--- src/rtl/ps2_host_tx.sv ---
`timescale 1ns/1ps
// PS/2 host-to-device command sender: clock inhibit, request-to-send, 11-edge framed byte, ACK check.
// Transfer starts the cycle after tx_valid in IDLE. No queue: tx_ready stays low until the tx_done pulse ends.
module ps2_host_tx #(
  parameter int INHIBIT_CYCLES        = 1200,
  parameter int START_TIMEOUT_CYCLES  = 150000,
  parameter int PACKET_TIMEOUT_CYCLES = 20000,
  parameter int FILTER_LEN            = 8
) (
  input  logic       CLOCK_10,
  input  logic       nreset,
  input  logic [7:0] tx_data,
  input  logic       tx_valid,
  output logic       tx_ready,
  output logic       tx_done,
  output logic [1:0] tx_status,
  output logic       rx_inhibit,
  input  logic       ps2_clk_in,
  input  logic       ps2_dat_in,
  output logic       ps2_clk_drive_low,
  output logic       ps2_dat_drive_low
);

  localparam int MAX_A = (START_TIMEOUT_CYCLES > PACKET_TIMEOUT_CYCLES) ?
                         START_TIMEOUT_CYCLES : PACKET_TIMEOUT_CYCLES;
  localparam int MAX_T = (MAX_A > INHIBIT_CYCLES) ? MAX_A : INHIBIT_CYCLES;
  localparam int TW    = $clog2(MAX_T) + 1;
  localparam int FW    = $clog2(FILTER_LEN) + 1;

  localparam logic [TW-1:0] T_INH_LAST = TW'(INHIBIT_CYCLES - 1);
  localparam logic [TW-1:0] T_START    = TW'(START_TIMEOUT_CYCLES - 1);
  localparam logic [TW-1:0] T_PACKET   = TW'(PACKET_TIMEOUT_CYCLES);
  localparam logic [FW-1:0] F_LAST     = FW'(FILTER_LEN - 1);

  typedef enum logic [2:0] {
    S_IDLE, S_INHIBIT, S_REQ, S_DATA, S_ACK, S_WAIT_IDLE, S_DONE, S_FAIL
  } state_t;

  state_t            state, state_n;
  logic [1:0]        clk_sync, dat_sync;
  logic [1:0]        raw, filt;
  logic [1:0][FW-1:0] fcnt;
  logic              clk_f, dat_f, clk_f_q, fall;
  logic [8:0]        shift, shift_n;
  logic [TW-1:0]     timer, timer_n, timer_inc;
  logic [3:0]        edge_cnt, edge_n;
  logic              dat_q, dat_n, nack, nack_n, pkt_expired;

  always_ff @(posedge CLOCK_10 or negedge nreset) begin
    if (!nreset) begin
      clk_sync <= 2'b11;
      dat_sync <= 2'b11;
    end else begin
      clk_sync <= {clk_sync[0], ps2_clk_in};
      dat_sync <= {dat_sync[0], ps2_dat_in};
    end
  end

  assign raw = {clk_sync[1], dat_sync[1]};

  // A lane flips only after FILTER_LEN consecutive samples disagree with it.
  always_ff @(posedge CLOCK_10 or negedge nreset) begin
    if (!nreset) begin
      filt <= 2'b11;
      fcnt <= '0;
    end else begin
      for (int i = 0; i < 2; i++) begin
        if (raw[i] == filt[i]) begin
          fcnt[i] <= '0;
        end else if (fcnt[i] == F_LAST) begin
          filt[i] <= raw[i];
          fcnt[i] <= '0;
        end else begin
          fcnt[i] <= fcnt[i] + 1'b1;
        end
      end
    end
  end

  assign clk_f = filt[1];
  assign dat_f = filt[0];

  always_ff @(posedge CLOCK_10 or negedge nreset) begin
    if (!nreset) begin
      clk_f_q <= 1'b1;
      fall    <= 1'b0;
    end else begin
      clk_f_q <= clk_f;
      fall    <= clk_f_q & ~clk_f;
    end
  end

  always_ff @(posedge CLOCK_10 or negedge nreset) begin
    if (!nreset) begin
      state    <= S_IDLE;
      shift    <= '0;
      timer    <= '0;
      edge_cnt <= '0;
      dat_q    <= 1'b0;
      nack     <= 1'b0;
    end else begin
      state    <= state_n;
      shift    <= shift_n;
      timer    <= timer_n;
      edge_cnt <= edge_n;
      dat_q    <= dat_n;
      nack     <= nack_n;
    end
  end

  always_comb begin
    state_n     = state;
    shift_n     = shift;
    timer_n     = timer;
    edge_n      = edge_cnt;
    dat_n       = dat_q;
    nack_n      = nack;
    timer_inc   = (timer == {TW{1'b1}}) ? timer : timer + 1'b1;
    pkt_expired = (timer >= T_PACKET);

    case (state)
      S_IDLE: begin
        if (tx_valid) begin
          shift_n = {~^tx_data, tx_data};
          timer_n = '0;
          edge_n  = '0;
          nack_n  = 1'b0;
          dat_n   = 1'b0;
          state_n = S_INHIBIT;
        end
      end
      S_INHIBIT: begin
        timer_n = timer_inc;
        if (timer == T_INH_LAST) begin
          timer_n = '0;
          dat_n   = 1'b1;
          state_n = S_REQ;
        end
      end
      S_REQ: begin
        timer_n = timer_inc;
        if (fall) begin
          // First device edge clocks bit 0 and restarts the timer for the packet budget.
          edge_n  = 4'd1;
          dat_n   = ~shift[0];
          timer_n = '0;
          state_n = S_DATA;
        end else if (timer == T_START) begin
          dat_n   = 1'b0;
          state_n = S_FAIL;
        end
      end
      S_DATA: begin
        timer_n = timer_inc;
        if (pkt_expired) begin
          dat_n   = 1'b0;
          state_n = S_FAIL;
        end else if (fall) begin
          edge_n = edge_cnt + 4'd1;
          if (edge_cnt == 4'd9) begin
            dat_n   = 1'b0;
            state_n = S_ACK;
          end else begin
            dat_n = ~shift[edge_cnt];
          end
        end
      end
      S_ACK: begin
        timer_n = timer_inc;
        if (pkt_expired) begin
          state_n = S_FAIL;
        end else if (fall) begin
          edge_n  = 4'd11;
          nack_n  = dat_f;
          state_n = S_WAIT_IDLE;
        end
      end
      S_WAIT_IDLE: begin
        timer_n = timer_inc;
        if (pkt_expired)        state_n = S_FAIL;
        else if (clk_f && dat_f) state_n = S_DONE;
      end
      S_DONE:  state_n = S_IDLE;
      S_FAIL:  state_n = S_IDLE;
      default: state_n = S_IDLE;
    endcase

    tx_ready          = (state == S_IDLE);
    rx_inhibit        = (state != S_IDLE);
    tx_done           = (state == S_DONE) || (state == S_FAIL);
    tx_status         = (state == S_FAIL) ? 2'b10 :
                        (state == S_DONE) ? {1'b0, nack} : 2'b00;
    ps2_clk_drive_low = (state == S_INHIBIT);
    // Start bit appears during the final inhibit cycle, ahead of the clock release.
    ps2_dat_drive_low = dat_q | ((state == S_INHIBIT) && (timer == T_INH_LAST));
  end

endmodule

--- config.mk ---
export PLATFORM = ihp-sg13g2
export DESIGN_NAME = ps2_host_tx
export DESIGN_NICKNAME = d
export VERILOG_FILES = /design/src/rtl/ps2_host_tx.sv
export SDC_FILE = /design/constraint.sdc
export NUM_CORES = 1
export LEC_CHECK = 0
export ABC_AREA = 1
export BUFFER_PORTS_ARGS = -buffer_cell sg13g2_buf_2
export CAP_MARGIN = 20
export CORE_MARGIN = 22
export CORE_UTILIZATION = 45
export CTS_BUF_LIST = sg13g2_buf_16
export CTS_CLUSTER_SIZE = 8
export DETAILED_ROUTE_END_ITERATION = 7
export PLACE_DENSITY = 0.67
export REMOVE_ABC_BUFFERS = 1
export SYNTH_ARGS = -nofsm -noshare
export SYNTH_HDL_FRONTEND = slang
export SYNTH_SLANG_ARGS = --single-unit
--- constraint.sdc ---
create_clock -name CLOCK_10 -period 2.7 [get_ports CLOCK_10]
set_input_delay 0.675 -clock CLOCK_10 [delete_from_list [all_inputs] [get_ports CLOCK_10]]
set_output_delay 0.675 -clock CLOCK_10 [all_outputs]
set_load 0.02 [all_outputs]
# After elaboration in Yosys (flattened, before gate mapping)
# Index checks and enable logic that the tools add are counted.
# W data, S select, Z words.
# totals
input_bits	13
register_bits	53
wordCells	117
out_inout_bits	7
# op_classes
mux	43
magnitude_cmp	2
bitwise_logic	7
reduce_logical	20
n_eq_ne	27
addsub	4
# ops
operator	count
$mux W19	4
$pmux W19 S4	1
$mux W4	10
$mux W3	11
$pmux W3 S7	1
$add A19 B1 Y19 const B	1
$eq A19 B11 Y1 const B	1
$eq A19 B18 Y1 const B	1
$eq A19 B19 Y1 const B	1
$ge A19 B15 Y1 const B	1
$pmux W4 S4	1
$ne A3 B3 Y1 const B	5
$reduce_and A7 Y1	2
$add A4 B1 Y4 const B	3
$eq A3 B3 Y1 const B	4
$ne A2 B2 Y1 const B	6
$reduce_bool A4 Y1	3
$mux W1	11
$eq A4 B3 Y1 const B	2
$reduce_and A2 Y1	4
$reduce_xnor A8 Y1	1
$eq A3 B2 Y1 const B	2
$lt A4 B5 Y1 const B	1
$not A1 Y1	5
other kinds (19)	21

# Logic depth before layout (Yosys ltp)
# Gate-level depths: netlist of run 1.
# logic_depth
word_depth	7
mapped_depth	13
ltp_nobuf	12

# Worst setup path before layout of run 1
# Ideal clock, no wire load.
# synth_timing
path_type	reg2out
startpoint	register state[0]
endpoint	output ps2_dat_drive_low
path_slack_ns	1.032
arrival_ns	0.993
path_stages_with_launch	8
t_required_ns	2.025
n_path_buf	1
path_cell_list	dfrbpq_1 buf_1 inv_1 nor2_1 inv_1 nor2_1 inv_1 o21ai_1
# synth_between
elab_chain_cells	3
# synth_rtl
item	line	rtl
start, declared	39	state_t state, state_n;
start signal, assigned	102	state <= state_n;
$eq A3 B1 Y1	-	
named net ps2_clk_drive_low	20	output logic ps2_clk_drive_low,
$logic_and A1 B1 Y1	195	ps2_dat_drive_low = dat_q | ((state == S_INHIBIT) && (timer == T_INH_LAST));
$or A1 B1 Y1	195	
end, declared	21	output logic ps2_dat_drive_low
# The timed path passes the listed nets, and every way through them passes these cells.

# Worst setup path in the final report of run 1
# layout_timing
startpoint	register timer[12]
endpoint	output ps2_dat_drive_low
# layout_between
elab_chain_cells	3
# layout_rtl
item	line	rtl
start, declared	45	logic [TW-1:0] timer, timer_n, timer_inc;
start signal, assigned	104	timer <= timer_n;
$eq A19 B11 Y1	195	
$logic_and A1 B1 Y1	195	
$or A1 B1 Y1	195	
# No other way between the ends.

==> flow_summary.json, run 1 <==
{
  "endpoint_kind": "primary output",
  "critPathLaunchType": "flop",
  "final_common_cell": "nand2_1",
  "cts_buffer_depth": 2,
  "critPathKind": "flop to primary output",
  "p_per_area_nw_per_um2": 516,
  "use_metal2_pct": 12.5,
  "drc_errors": 0,
  "drv_fanout": 0,
  "crit_chain": "nor2_1 > nand3_1 > nor4_1 > nand2_1 > o21ai_1 > buf_2",
  "io_pins": 20,
  "critical_path.max_fanout": 4,
  "setup_viol": 0,
  "n_tap_cell": 0,
  "h-tree-depth": 3,
  "routed_wl_um": 8090,
  "top_usage_layer": "Metal2",
  "cap_violations": 0,
  "dieArea_sq_um": 22900,
  "dr.pass1.iters": 4,
  "fin_ws_ns": 0.797,
  "grt_use_metal3_pct": 8.98,
  "fin_crit_sh_pct": 70.5,
  "fin_crit_ns": 1.90,
  "ys_seq_area_share_pct": 50.2,
  "clk_latency_ns": 0.16,
  "gp_congestion": 0.500,
  "crit_required_ns": 2.03,
  "overflow": 0,
  "synth_seq_cells": 53,
  "cts_buffers": 9,
  "grt_pass1_vias": 2353,
  "num_antenna_cells": 0,
  "cpPeakStageDelay_ns": 0.23,
  "synth_top_area_share_pct": 50.2,
  "hold_buffers": 0,
  "placed_area_sq_um": 5380,
  "grt_pass1_wl_um": 13400,
  "antenna_found_initial": 0,
  "skew_ns": 0.00281,
  "wire_per_inst_um": 20.7,
  "dr_wl_metal4_um": 277,
  "synth.area.top_cells": "dfrbpq_1 50%, nand2_1 9.0%, o21ai_1 7.9%",
  "max_freq_mhz": 525,
  "rows": 28,
  "stdcell_area_sq_um": 5800,
  "syn-cell-area_sq_um": 5170,
  "most-common-layout-cells": "64 x nand2_1, 54 x inv_1, 53 x dfrbpq_1",
  "syn_area_per_cell_sq_um": 14.7,
  "nets": 402,
  "ant_nets": 0,
  "drt-initial-drc-count": 99,
  "worst_pin_slew_ns": 0.355,
  "hold_slack_ns": 0.190,
  "hp-class": "flop to flop",
  "synth_cells": 351,
  "hold_viol_final": 0,
  "grtUsagemetal4_pct": 0,
  "drv_slew": 0,
  "cp_slowest_cell": "nor4_1",
  "slew_headroom_pct": 85.8,
  "dp_slack_ns": 0.787,
  "synth_cell_type_count": 28,
  "grtUsageTotal_pct": 5.26,
  "p_leak_nw": 376,
  "layout-area-overhead-vs-synth_pct": 12.2,
  "yosys.area.top_type": "dfrbpq_1",
  "status": "finished, final reports clean",
  "vias_per_cell": 5.99,
  "cts_resized": 0,
  "port_buffers": 19,
  "cts_tree": "done",
  "layout-drive-gt1-share_pct": 8.72,
  "n_fill_cell": 648,
  "start_util_pct": 45.6,
  "cts-root-buf": "buf_16",
  "rsz0062_at_grt": "no",
  "die_height_um": 151,
  "tns_ns": 0,
  "cts_setup_buffers": 0,
  "metal3RoutedLength_um": 3810,
  "clkTransAtPathRegs_ns": 0.02,
  "max-vdd-ir-drop_mv": 3.23,
  "yosysWarnings": 1,
  "arrival_ns": 1.23,
  "wl_metal2_um": 3990,
  "clock-sinks": 53,
  "via_count": 2336,
  "die_w_um": 151,
  "p_total_mw": 2.99,
  "place.detailed.hpwl_um": 6460,
  "core_area_sq_um": 11300,
  "grt_max_degree": 9
}
## cell type report
class | count | area (sq um) | share of cell area, %
clock buffer | 9 | 408 | 7.04
clock inverter | 3 | 16.3 | 0.282
inverter | 52 | 285 | 4.91
multi-input combinational | 239 | 2210 | 38.2
sequential | 53 | 2600 | 44.8
timing repair buffer | 34 | 281 | 4.85
## power by group
group	internal [mW]	switching (mW)	total [mW]
Sequential	1.40	0.111	1.52
Combinational	0.278	0.494	0.772
Clock	0.487	0.216	0.703
Total	2.17	0.821	2.99
## kinds of logic after synthesis
| logic type | Yosys count | synth area share, % |
|---|---|---|
| DFF | 53 | 50.2 |
| muxes | 10 | 3.51 |
| AOI/OAI and AO/OA | 64 | 11.5 |
| buffers and inverters | 59 | 6.98 |
| xor gates and xnor gates | 13 | 3.65 |
| and+or+nand+nor | 152 | 24.2 |
## synthesized netlist by cell type, drive strengths merged
cell	count
xnor2	10
nand4	4
inv	52
and3	1
nor2b	3
o21ai	45
a22oi	3
and2	2
mux2	10
buf	7
xor2	3
nand2b	2
a21o	2
a21oi	14
nand2	65
dfrbpq	53
nand3	13
nor4	8
nand3b	1
nor3	15
nor2	38
## per-stage QoR
| stage | instances | utilization, % |
|---|---|---|
| after floorplan | 344 | - |
| after global placement | 378 | 47.5 |
| after detailed placement | 378 | 47.5 |
| after CTS | 390 | 51.2 |
| after global routing | 390 | 51.2 |
| final | 390 | 51.2 |
## per-layer routing
layer,up-vias,part of all wire (%)
Metal3,58,47
Metal2,1010,49
Metal4,2,3.4
Metal5,-,0.049
Metal1,1266,-
## state kept, by name (all words and copies together) (netlist names)
name	flops
clk_f_q	1
clk_sync	2
dat_q	1
dat_sync	2
edge_cnt	4
fall	1
fcnt	8
filt	2
nack	1
shift	9
state	3
timer	19
## worst paths after layout
check / start / endpoint / slack, ns / cells past startpoint
worst max-delay path: timer[12]$_DFFE_PN0P_ / ps2_dat_drive_low / 0.80 / 6
worst min-delay path: clk_sync[0]$_DFF_PN1_ / clk_sync[1]$_DFF_PN1_ / 0.19 / 0
worst max register to register: timer[0]$_DFFE_PN0P_ / timer[11]$_DFFE_PN0P_ / 0.80 / 11
worst min register to register: clk_sync[0]$_DFF_PN1_ / clk_sync[1]$_DFF_PN1_ / 0.19 / 0
max in group asynchronous: nreset / timer[2]$_DFFE_PN0P_ / 1.45 / 3
min in group asynchronous: nreset / shift[7]$_DFFE_PN0P_ / 0.72 / 1
## critical path: cells and delay by family (launching register included)
kind | cells | cell delay, ns
buffers and inverters | 1 | 0.13
flip-flops | 1 | 0.20
AND/OR/NAND/NOR | 4 | 0.59
AO/OA/AOI/OAI | 1 | 0.13
(Power assumes the default switching activity.)
==> inputs of run 2 (changes only) <==
--- a/config.mk
+++ b/config.mk
@@ -13,7 +13,7 @@
 export CTS_BUF_LIST = sg13g2_buf_16
 export CTS_CLUSTER_SIZE = 8
 export DETAILED_ROUTE_END_ITERATION = 7
-export PLACE_DENSITY = 0.67
+export PLACE_DENSITY = 0.69
 export REMOVE_ABC_BUFFERS = 1
 export SYNTH_ARGS = -nofsm -noshare
 export SYNTH_HDL_FRONTEND = slang
==> constraint.sdc (replaced) <==
create_clock -name CLOCK_10 -period 1.6 [get_ports CLOCK_10]
set_input_delay 0.4 -clock CLOCK_10 [delete_from_list [all_inputs] [get_ports CLOCK_10]]
set_output_delay 0.4 -clock CLOCK_10 [all_outputs]
set_load 0.02 [all_outputs]
==> run 2 against run 1 <==
Compared with the run above: combinational power up 77%; cell count is 6.2% higher; setup slack lost 0.71 ns; highest routed layer is now Metal4; power up 72%.
==> flow_summary.json, run 2 (synthesis results as in run 1) <==
{
  "pwr-share-seq_pct": 50.1,
  "h-tree-depth": 3,
  "p_int_mw": 3.70,
  "final_common_cell": "nand2_1",
  "worst_pin_slew_ns": 0.272,
  "p_per_area_nw_per_um2": 844,
  "rows": 28,
  "drv_slew": 0,
  "crit_cells": 12,
  "combinationalPowerShare_pct": 26.6,
  "hp-class": "flop to flop",
  "slew_headroom_pct": 89.1,
  "hold_buffers": 0,
  "dieArea_sq_um": 22900,
  "die_w_um": 151,
  "path_delay_family": "simple AND/OR/NAND/NOR gates",
  "wl_metal2_um": 4350,
  "cpPeakStageDelay_ns": 0.19,
  "reg2regPathDepth": 12,
  "crit_required_ns": 1.63,
  "clock-sinks": 53,
  "critical_path.max_fanout": 8,
  "fin_crit_sh_pct": 94.4,
  "grt_pass1_vias": 2397,
  "routed_wl_um": 8550,
  "drc_errors": 0,
  "critPathKind": "flop to flop",
  "skew_ns": 0.00229,
  "grt_pass1_wl_um": 13800,
  "num_antenna_cells": 0,
  "endpoint_kind": "flop",
  "antenna_found_initial": 0,
  "p_leak_nw": 362,
  "startpoint": "timer[2]$_DFFE_PN0P_",
  "dr.pass1.iters": 4,
  "worstReg2RegEnd": "timer[1]$_DFFE_PN0P_",
  "critPathLaunchType": "flop",
  "dr_wl_metal4_um": 264,
  "clk_latency_ns": 0.16,
  "switching_share_pct": 27.9,
  "r2r-start": "timer[2]$_DFFE_PN0P_",
  "metal3RoutedLength_um": 3930,
  "top_regs": "timer: 19 flops, shift: 9 flops, fcnt: 8 flops",
  "ff2ff_setup_slack_ns": 0.09,
  "hold_viol_final": 0,
  "rsz0062_at_grt": "yes",
  "max-vdd-ir-drop_mv": 10.1,
  "die_height_um": 151,
  "path_buf_inv": 3,
  "core_area_sq_um": 11300,
  "via_count": 2448,
  "n_tap_cell": 0,
  "fin_crit_ns": 1.51,
  "wire_per_inst_um": 20.6,
  "p_clk_share_pct": 23.3,
  "overflow": 0,
  "p_switching_mw": 1.43,
  "hold_slack_ns": 0.191,
  "max_freq_mhz": 662,
  "layout-drive-gt1-share_pct": 14.3,
  "crit_chain": "inv_2 > nor3_2 > nand3_1 > nor3_2 > nand3_1 > nor3_2 > nand3_1 > buf_4 > buf_8 > o21ai_1 > nand2_1 > o21ai_1",
  "place.detailed.hpwl_um": 6580,
  "fin_cells": 414,
  "cts_buffers": 9,
  "port_buffers": 19,
  "drt-initial-drc-count": 135,
  "setup_viol": 0,
  "nets": 426,
  "io_pins": 20,
  "place_inst": 390,
  "grtUsageTotal_pct": 5.38,
  "grt_max_degree": 9,
  "largest_reg_flops": 19,
  "clkTransAtPathRegs_ns": 0.02,
  "regMostFlops": "timer",
  "start_util_pct": 45.6,
  "status": "finished, final reports clean",
  "cts-root-buf": "buf_16",
  "cp-endpoint": "timer[1]$_DFFE_PN0P_",
  "cts_buffer_depth": 2,
  "vias_per_cell": 5.91,
  "layout-area-overhead-vs-synth_pct": 17.6,
  "gp_congestion": 0.505,
  "cp_slowest_cell": "dfrbpq_1",
  "ant_nets": 0,
  "cap_violations": 0,
  "drv_fanout": 0,
  "arrival_ns": 1.54,
  "most-common-layout-cells": "58 x nand2_1, 51 x inv_1, 49 x dfrbpq_1",
  "cts_tree": "done"
}
[run 2: stage by stage]
step / total power [mW] / worst slack (ns) / setup TNS [ns] / utilization, % / cell area (sq um)
2_1_floorplan: 3.47 / -0.117 / -1.84 / - / 5090
3_3_place_gp: 3.87 / 0.100 / 0 / 48.3 / 5470
3_5_place_dp: 3.90 / -0.00897 / -0.0165 / 48.3 / 5470
4_1_cts: 5.11 / 0.00386 / 0 / 52.2 / 5910
5_1_grt: 5.41 / -0.0412 / -0.150 / 53.7 / 6080
6_report: 5.13 / 0.0892 / 0 / 53.7 / 6080
[run 2: power groups by stage]
stage | sequential, mW | clock, mW | combinational [mW]
3_3_place_gp | 2.57 | 0 | 1.30
6_report | 2.57 | 1.20 | 1.37
5_1_grt | 2.61 | 1.27 | 1.53
2_1_floorplan | 2.53 | 0 | 0.938
3_5_place_dp | 2.58 | 0 | 1.33
4_1_cts | 2.56 | 1.22 | 1.34
[run 2: worst min path at each step]
stage | from | to | slack, ns | cells after the start
finish | dat_sync[0]$_DFF_PN1_ | dat_sync[1]$_DFF_PN1_ | 0.19 | 0
global route | dat_sync[0]$_DFF_PN1_ | dat_sync[1]$_DFF_PN1_ | 0.19 | 0
CTS | dat_sync[0]$_DFF_PN1_ | dat_sync[1]$_DFF_PN1_ | 0.19 | 0
detailed placement | dat_sync[0]$_DFF_PN1_ | dat_sync[1]$_DFF_PN1_ | 0.18 | 0
global placement | clk_sync[0]$_DFF_PN1_ | clk_sync[1]$_DFF_PN1_ | 0.18 | 0
floorplan | clk_sync[0]$_DFF_PN1_ | clk_sync[1]$_DFF_PN1_ | 0.18 | 0
[run 2: routing by layer]
metal,vias up,GRT usage (%),part of all wire [%]
Metal1,1316,-,-
Metal2,1082,13.2,51
Metal3,50,8.84,46
Metal4,0,0,3.1
Metal5,-,0,0
[run 2: cell type report]
class                           count  area, sq um
Timing Repair Buffer               58          504
Sequential cell                    53         2600
Clock inverter                      3         16.3
Clock buffer                        9          408
Inverter                           52          290
Fill cell                         639         5250
Multi-Input combinational cell    239         2260
[run 2: what timing repair did]
action | in CTS | in global routing
gates resized for setup | 3 | 21
setup endpoints to repair | 8 | 25
pin swaps | 0 | 9
setup buffers | 0 | 12
==> inputs of run 3 (changes only) <==
--- a/config.mk
+++ b/config.mk
@@ -9,11 +9,11 @@
 export BUFFER_PORTS_ARGS = -buffer_cell sg13g2_buf_2
 export CAP_MARGIN = 20
 export CORE_MARGIN = 22
-export CORE_UTILIZATION = 45
+export CORE_UTILIZATION = 40
 export CTS_BUF_LIST = sg13g2_buf_16
 export CTS_CLUSTER_SIZE = 8
 export DETAILED_ROUTE_END_ITERATION = 7
-export PLACE_DENSITY = 0.69
+export PLACE_DENSITY = 0.63
 export REMOVE_ABC_BUFFERS = 1
 export SYNTH_ARGS = -nofsm -noshare
 export SYNTH_HDL_FRONTEND = slang
==> run 3 against run 2 <==
Compared with the run above: clock-buffer cell count unchanged; via count is 1.0% lower; setup slack lost 0.084 ns; critical endpoint is now timer[17]$_DFFE_PN0P_; maximum frequency fell by 5.3%; cell count shrank 0.24%; sequential cell count is the same; worst hold slack better by 0.00071 ns; sequential share of layout area up 0.33 points; global-route usage is 0.37 points lower; sequential power about the same.
==> flow_summary.json, run 3 (synthesis results as in run 1) <==
{
  "startpoint": "timer[0]$_DFFE_PN0P_",
  "start_util_pct": 41.6,
  "status": "finished, final reports clean",
  "top_regs": "timer: 19 flops, shift: 9 flops, fcnt: 8 flops",
  "most-common-layout-cells": "62 x nand2_1, 52 x inv_1, 51 x dfrbpq_1",
  "p_clk_share_pct": 23.3,
  "dieArea_sq_um": 24900,
  "wl_metal2_um": 4410,
  "dr_wl_metal4_um": 283,
  "n_fill_cell": 746,
  "p_leak_nw": 429,
  "ant_nets": 0,
  "grt_pass1_wl_um": 14400,
  "crit_chain": "nand2_2 > nor3_2 > nand3_1 > nor3_2 > nand3_1 > nor3_2 > buf_1 > nand3_1 > nor2_2 > nand2_1 > nand3_1 > nand2_1",
  "clkTransAtPathRegs_ns": 0.02,
  "dp_slack_ns": 0.0578,
  "clk_latency_ns": 0.16,
  "p_per_area_nw_per_um2": 851,
  "largest_reg_flops": 19,
  "grt_pass1_vias": 2483,
  "skew_ns": 0.00216,
  "grtUsageTotal_pct": 5.01,
  "drt-initial-drc-count": 151,
  "layout-area-overhead-vs-synth_pct": 16.5,
  "cp_slowest_cell": "dfrbpq_2",
  "path_buf_inv": 1,
  "antenna_found_initial": 0,
  "switching_share_pct": 27.9,
  "metal3RoutedLength_um": 4200,
  "grt_max_degree": 9,
  "path_delay_family": "simple AND/OR/NAND/NOR gates",
  "r2r-start": "timer[0]$_DFFE_PN0P_",
  "final_common_cell": "nand2_1",
  "vias_per_cell": 5.87,
  "drv_fanout": 0,
  "cap_violations": 0,
  "gp_congestion": 0.484,
  "cpPeakStageDelay_ns": 0.19,
  "max-vdd-ir-drop_mv": 13.3,
  "critical_path.max_fanout": 4,
  "arrival_ns": 1.64,
  "num_antenna_cells": 0,
  "clock-sinks": 53,
  "tns_ns": 0,
  "pwr-share-seq_pct": 50.1,
  "hold_buffers": 0,
  "worst_pin_slew_ns": 0.257,
  "cts_buffers": 9,
  "regMostFlops": "timer",
  "layout-drive-gt1-share_pct": 12.3,
  "n_tap_cell": 0,
  "cts-root-buf": "buf_16",
  "max_freq_mhz": 627,
  "port_buffers": 19,
  "overflow": 0,
  "critPathLaunchType": "flop",
  "fin_ws_ns": 0.00472,
  "via_count": 2423,
  "place.detailed.hpwl_um": 6780,
  "crit_required_ns": 1.64,
  "cts_buffer_depth": 2,
  "critPathKind": "flop to flop",
  "hold_start": "dat_sync[0]$_DFF_PN1_",
  "fin_crit_ns": 1.60,
  "hold_viol_final": 0,
  "nets": 425,
  "hp-class": "flop to flop",
  "cts_tree": "done",
  "setup_viol": 0,
  "fin_crit_sh_pct": 99.7,
  "drv_slew": 0,
  "hold_slack_ns": 0.191,
  "routed_wl_um": 8880,
  "endpoint_kind": "flop",
  "dr.pass1.iters": 4,
  "rsz0062_at_grt": "yes",
  "io_pins": 20,
  "combinationalPowerShare_pct": 26.6,
  "rows": 29,
  "p_switching_mw": 1.43,
  "drc_errors": 0,
  "die_height_um": 158,
  "core_area_sq_um": 12400,
  "die_w_um": 158,
  "h-tree-depth": 3,
  "slew_headroom_pct": 89.8,
  "crit_top_cell": "nand3_1",
  "wire_per_inst_um": 21.5,
  "p_int_mw": 3.70
}
## run 3: changes by cell type in the layout (fill, tap and decap cells not counted), sizes merged
cell	change
buf	-1
## run 3: per-stage QoR
step,cell area [sq um],instances,utilization [%],total power [mW]
after detailed placement,5490,392,44.2,3.91
final,6030,413,48.5,5.13
after floorplan,5090,344,-,3.47
after global routing,6030,413,48.5,5.40
after global placement,5490,392,44.2,3.89
after CTS,5910,404,47.6,5.12
## run 3: worst paths after layout
| kind | end | slack, ns | cells after the start |
|---|---|---|---|
| min in group asynchronous | fcnt[0]$_DFF_PN0_ | 0.45 | 1 |
| min | dat_sync[1]$_DFF_PN1_ | 0.19 | 0 |
| max reg2reg | timer[17]$_DFFE_PN0P_ | 0.005 | 12 |
| max in group asynchronous | fcnt[5]$_DFF_PN0_ | 0.73 | 3 |
| max | timer[17]$_DFFE_PN0P_ | 0.005 | 12 |
| min reg2reg | dat_sync[1]$_DFF_PN1_ | 0.19 | 0 |
## run 3: worst reg2reg max path: stages (launching register included)
cell and delay, ns:
dfrbpq_2 0.19, nand2_2 0.09, nor3_2 0.12, nand3_1 0.12, nor3_2 0.15, nand3_1 0.15, nor3_2 0.14, buf_1 0.11
nand3_1 0.16, nor2_2 0.10, nand2_1 0.06, nand3_1 0.04, nand2_1 0.05
## run 3: area by class of cell
class	instances	area, sq um	share of cell area, %
Clock buffer	9	408	6.78
Multi-Input combinational cell	239	2250	37.3
Clock inverter	3	16.3	0.271
Inverter	52	288	4.79
Timing Repair Buffer	57	466	7.74
Sequential cell	53	2600	43.1
## run 3: per-layer routing
| metal | track usage, % | share of wire (%) | vias to the layer above |
|---|---|---|---|
| Metal1 | - | - | 1311 |
| Metal2 | 11.6 | 50 | 1059 |
| Metal3 | 8.77 | 47 | 53 |
| Metal4 | 0 | 3.2 | 0 |
| Metal5 | 0 | 0 | - |
## run 3: power by group through the flow
stage	clock network [mW]	registers [mW]	logic, mW
after floorplan	0	2.53	0.938
after global placement	0	2.58	1.31
after detailed placement	0	2.59	1.32
after CTS	1.22	2.57	1.33
after global routing	1.25	2.61	1.54
final	1.20	2.57	1.36
## run 3: what timing repair did
| item | 4_1_cts | 5_1_grt |
|---|---|---|
| endpoints found under the setup margin | 0 | 24 |
| setup buffers | 0 | 9 |
| gates resized for setup | 0 | 13 |
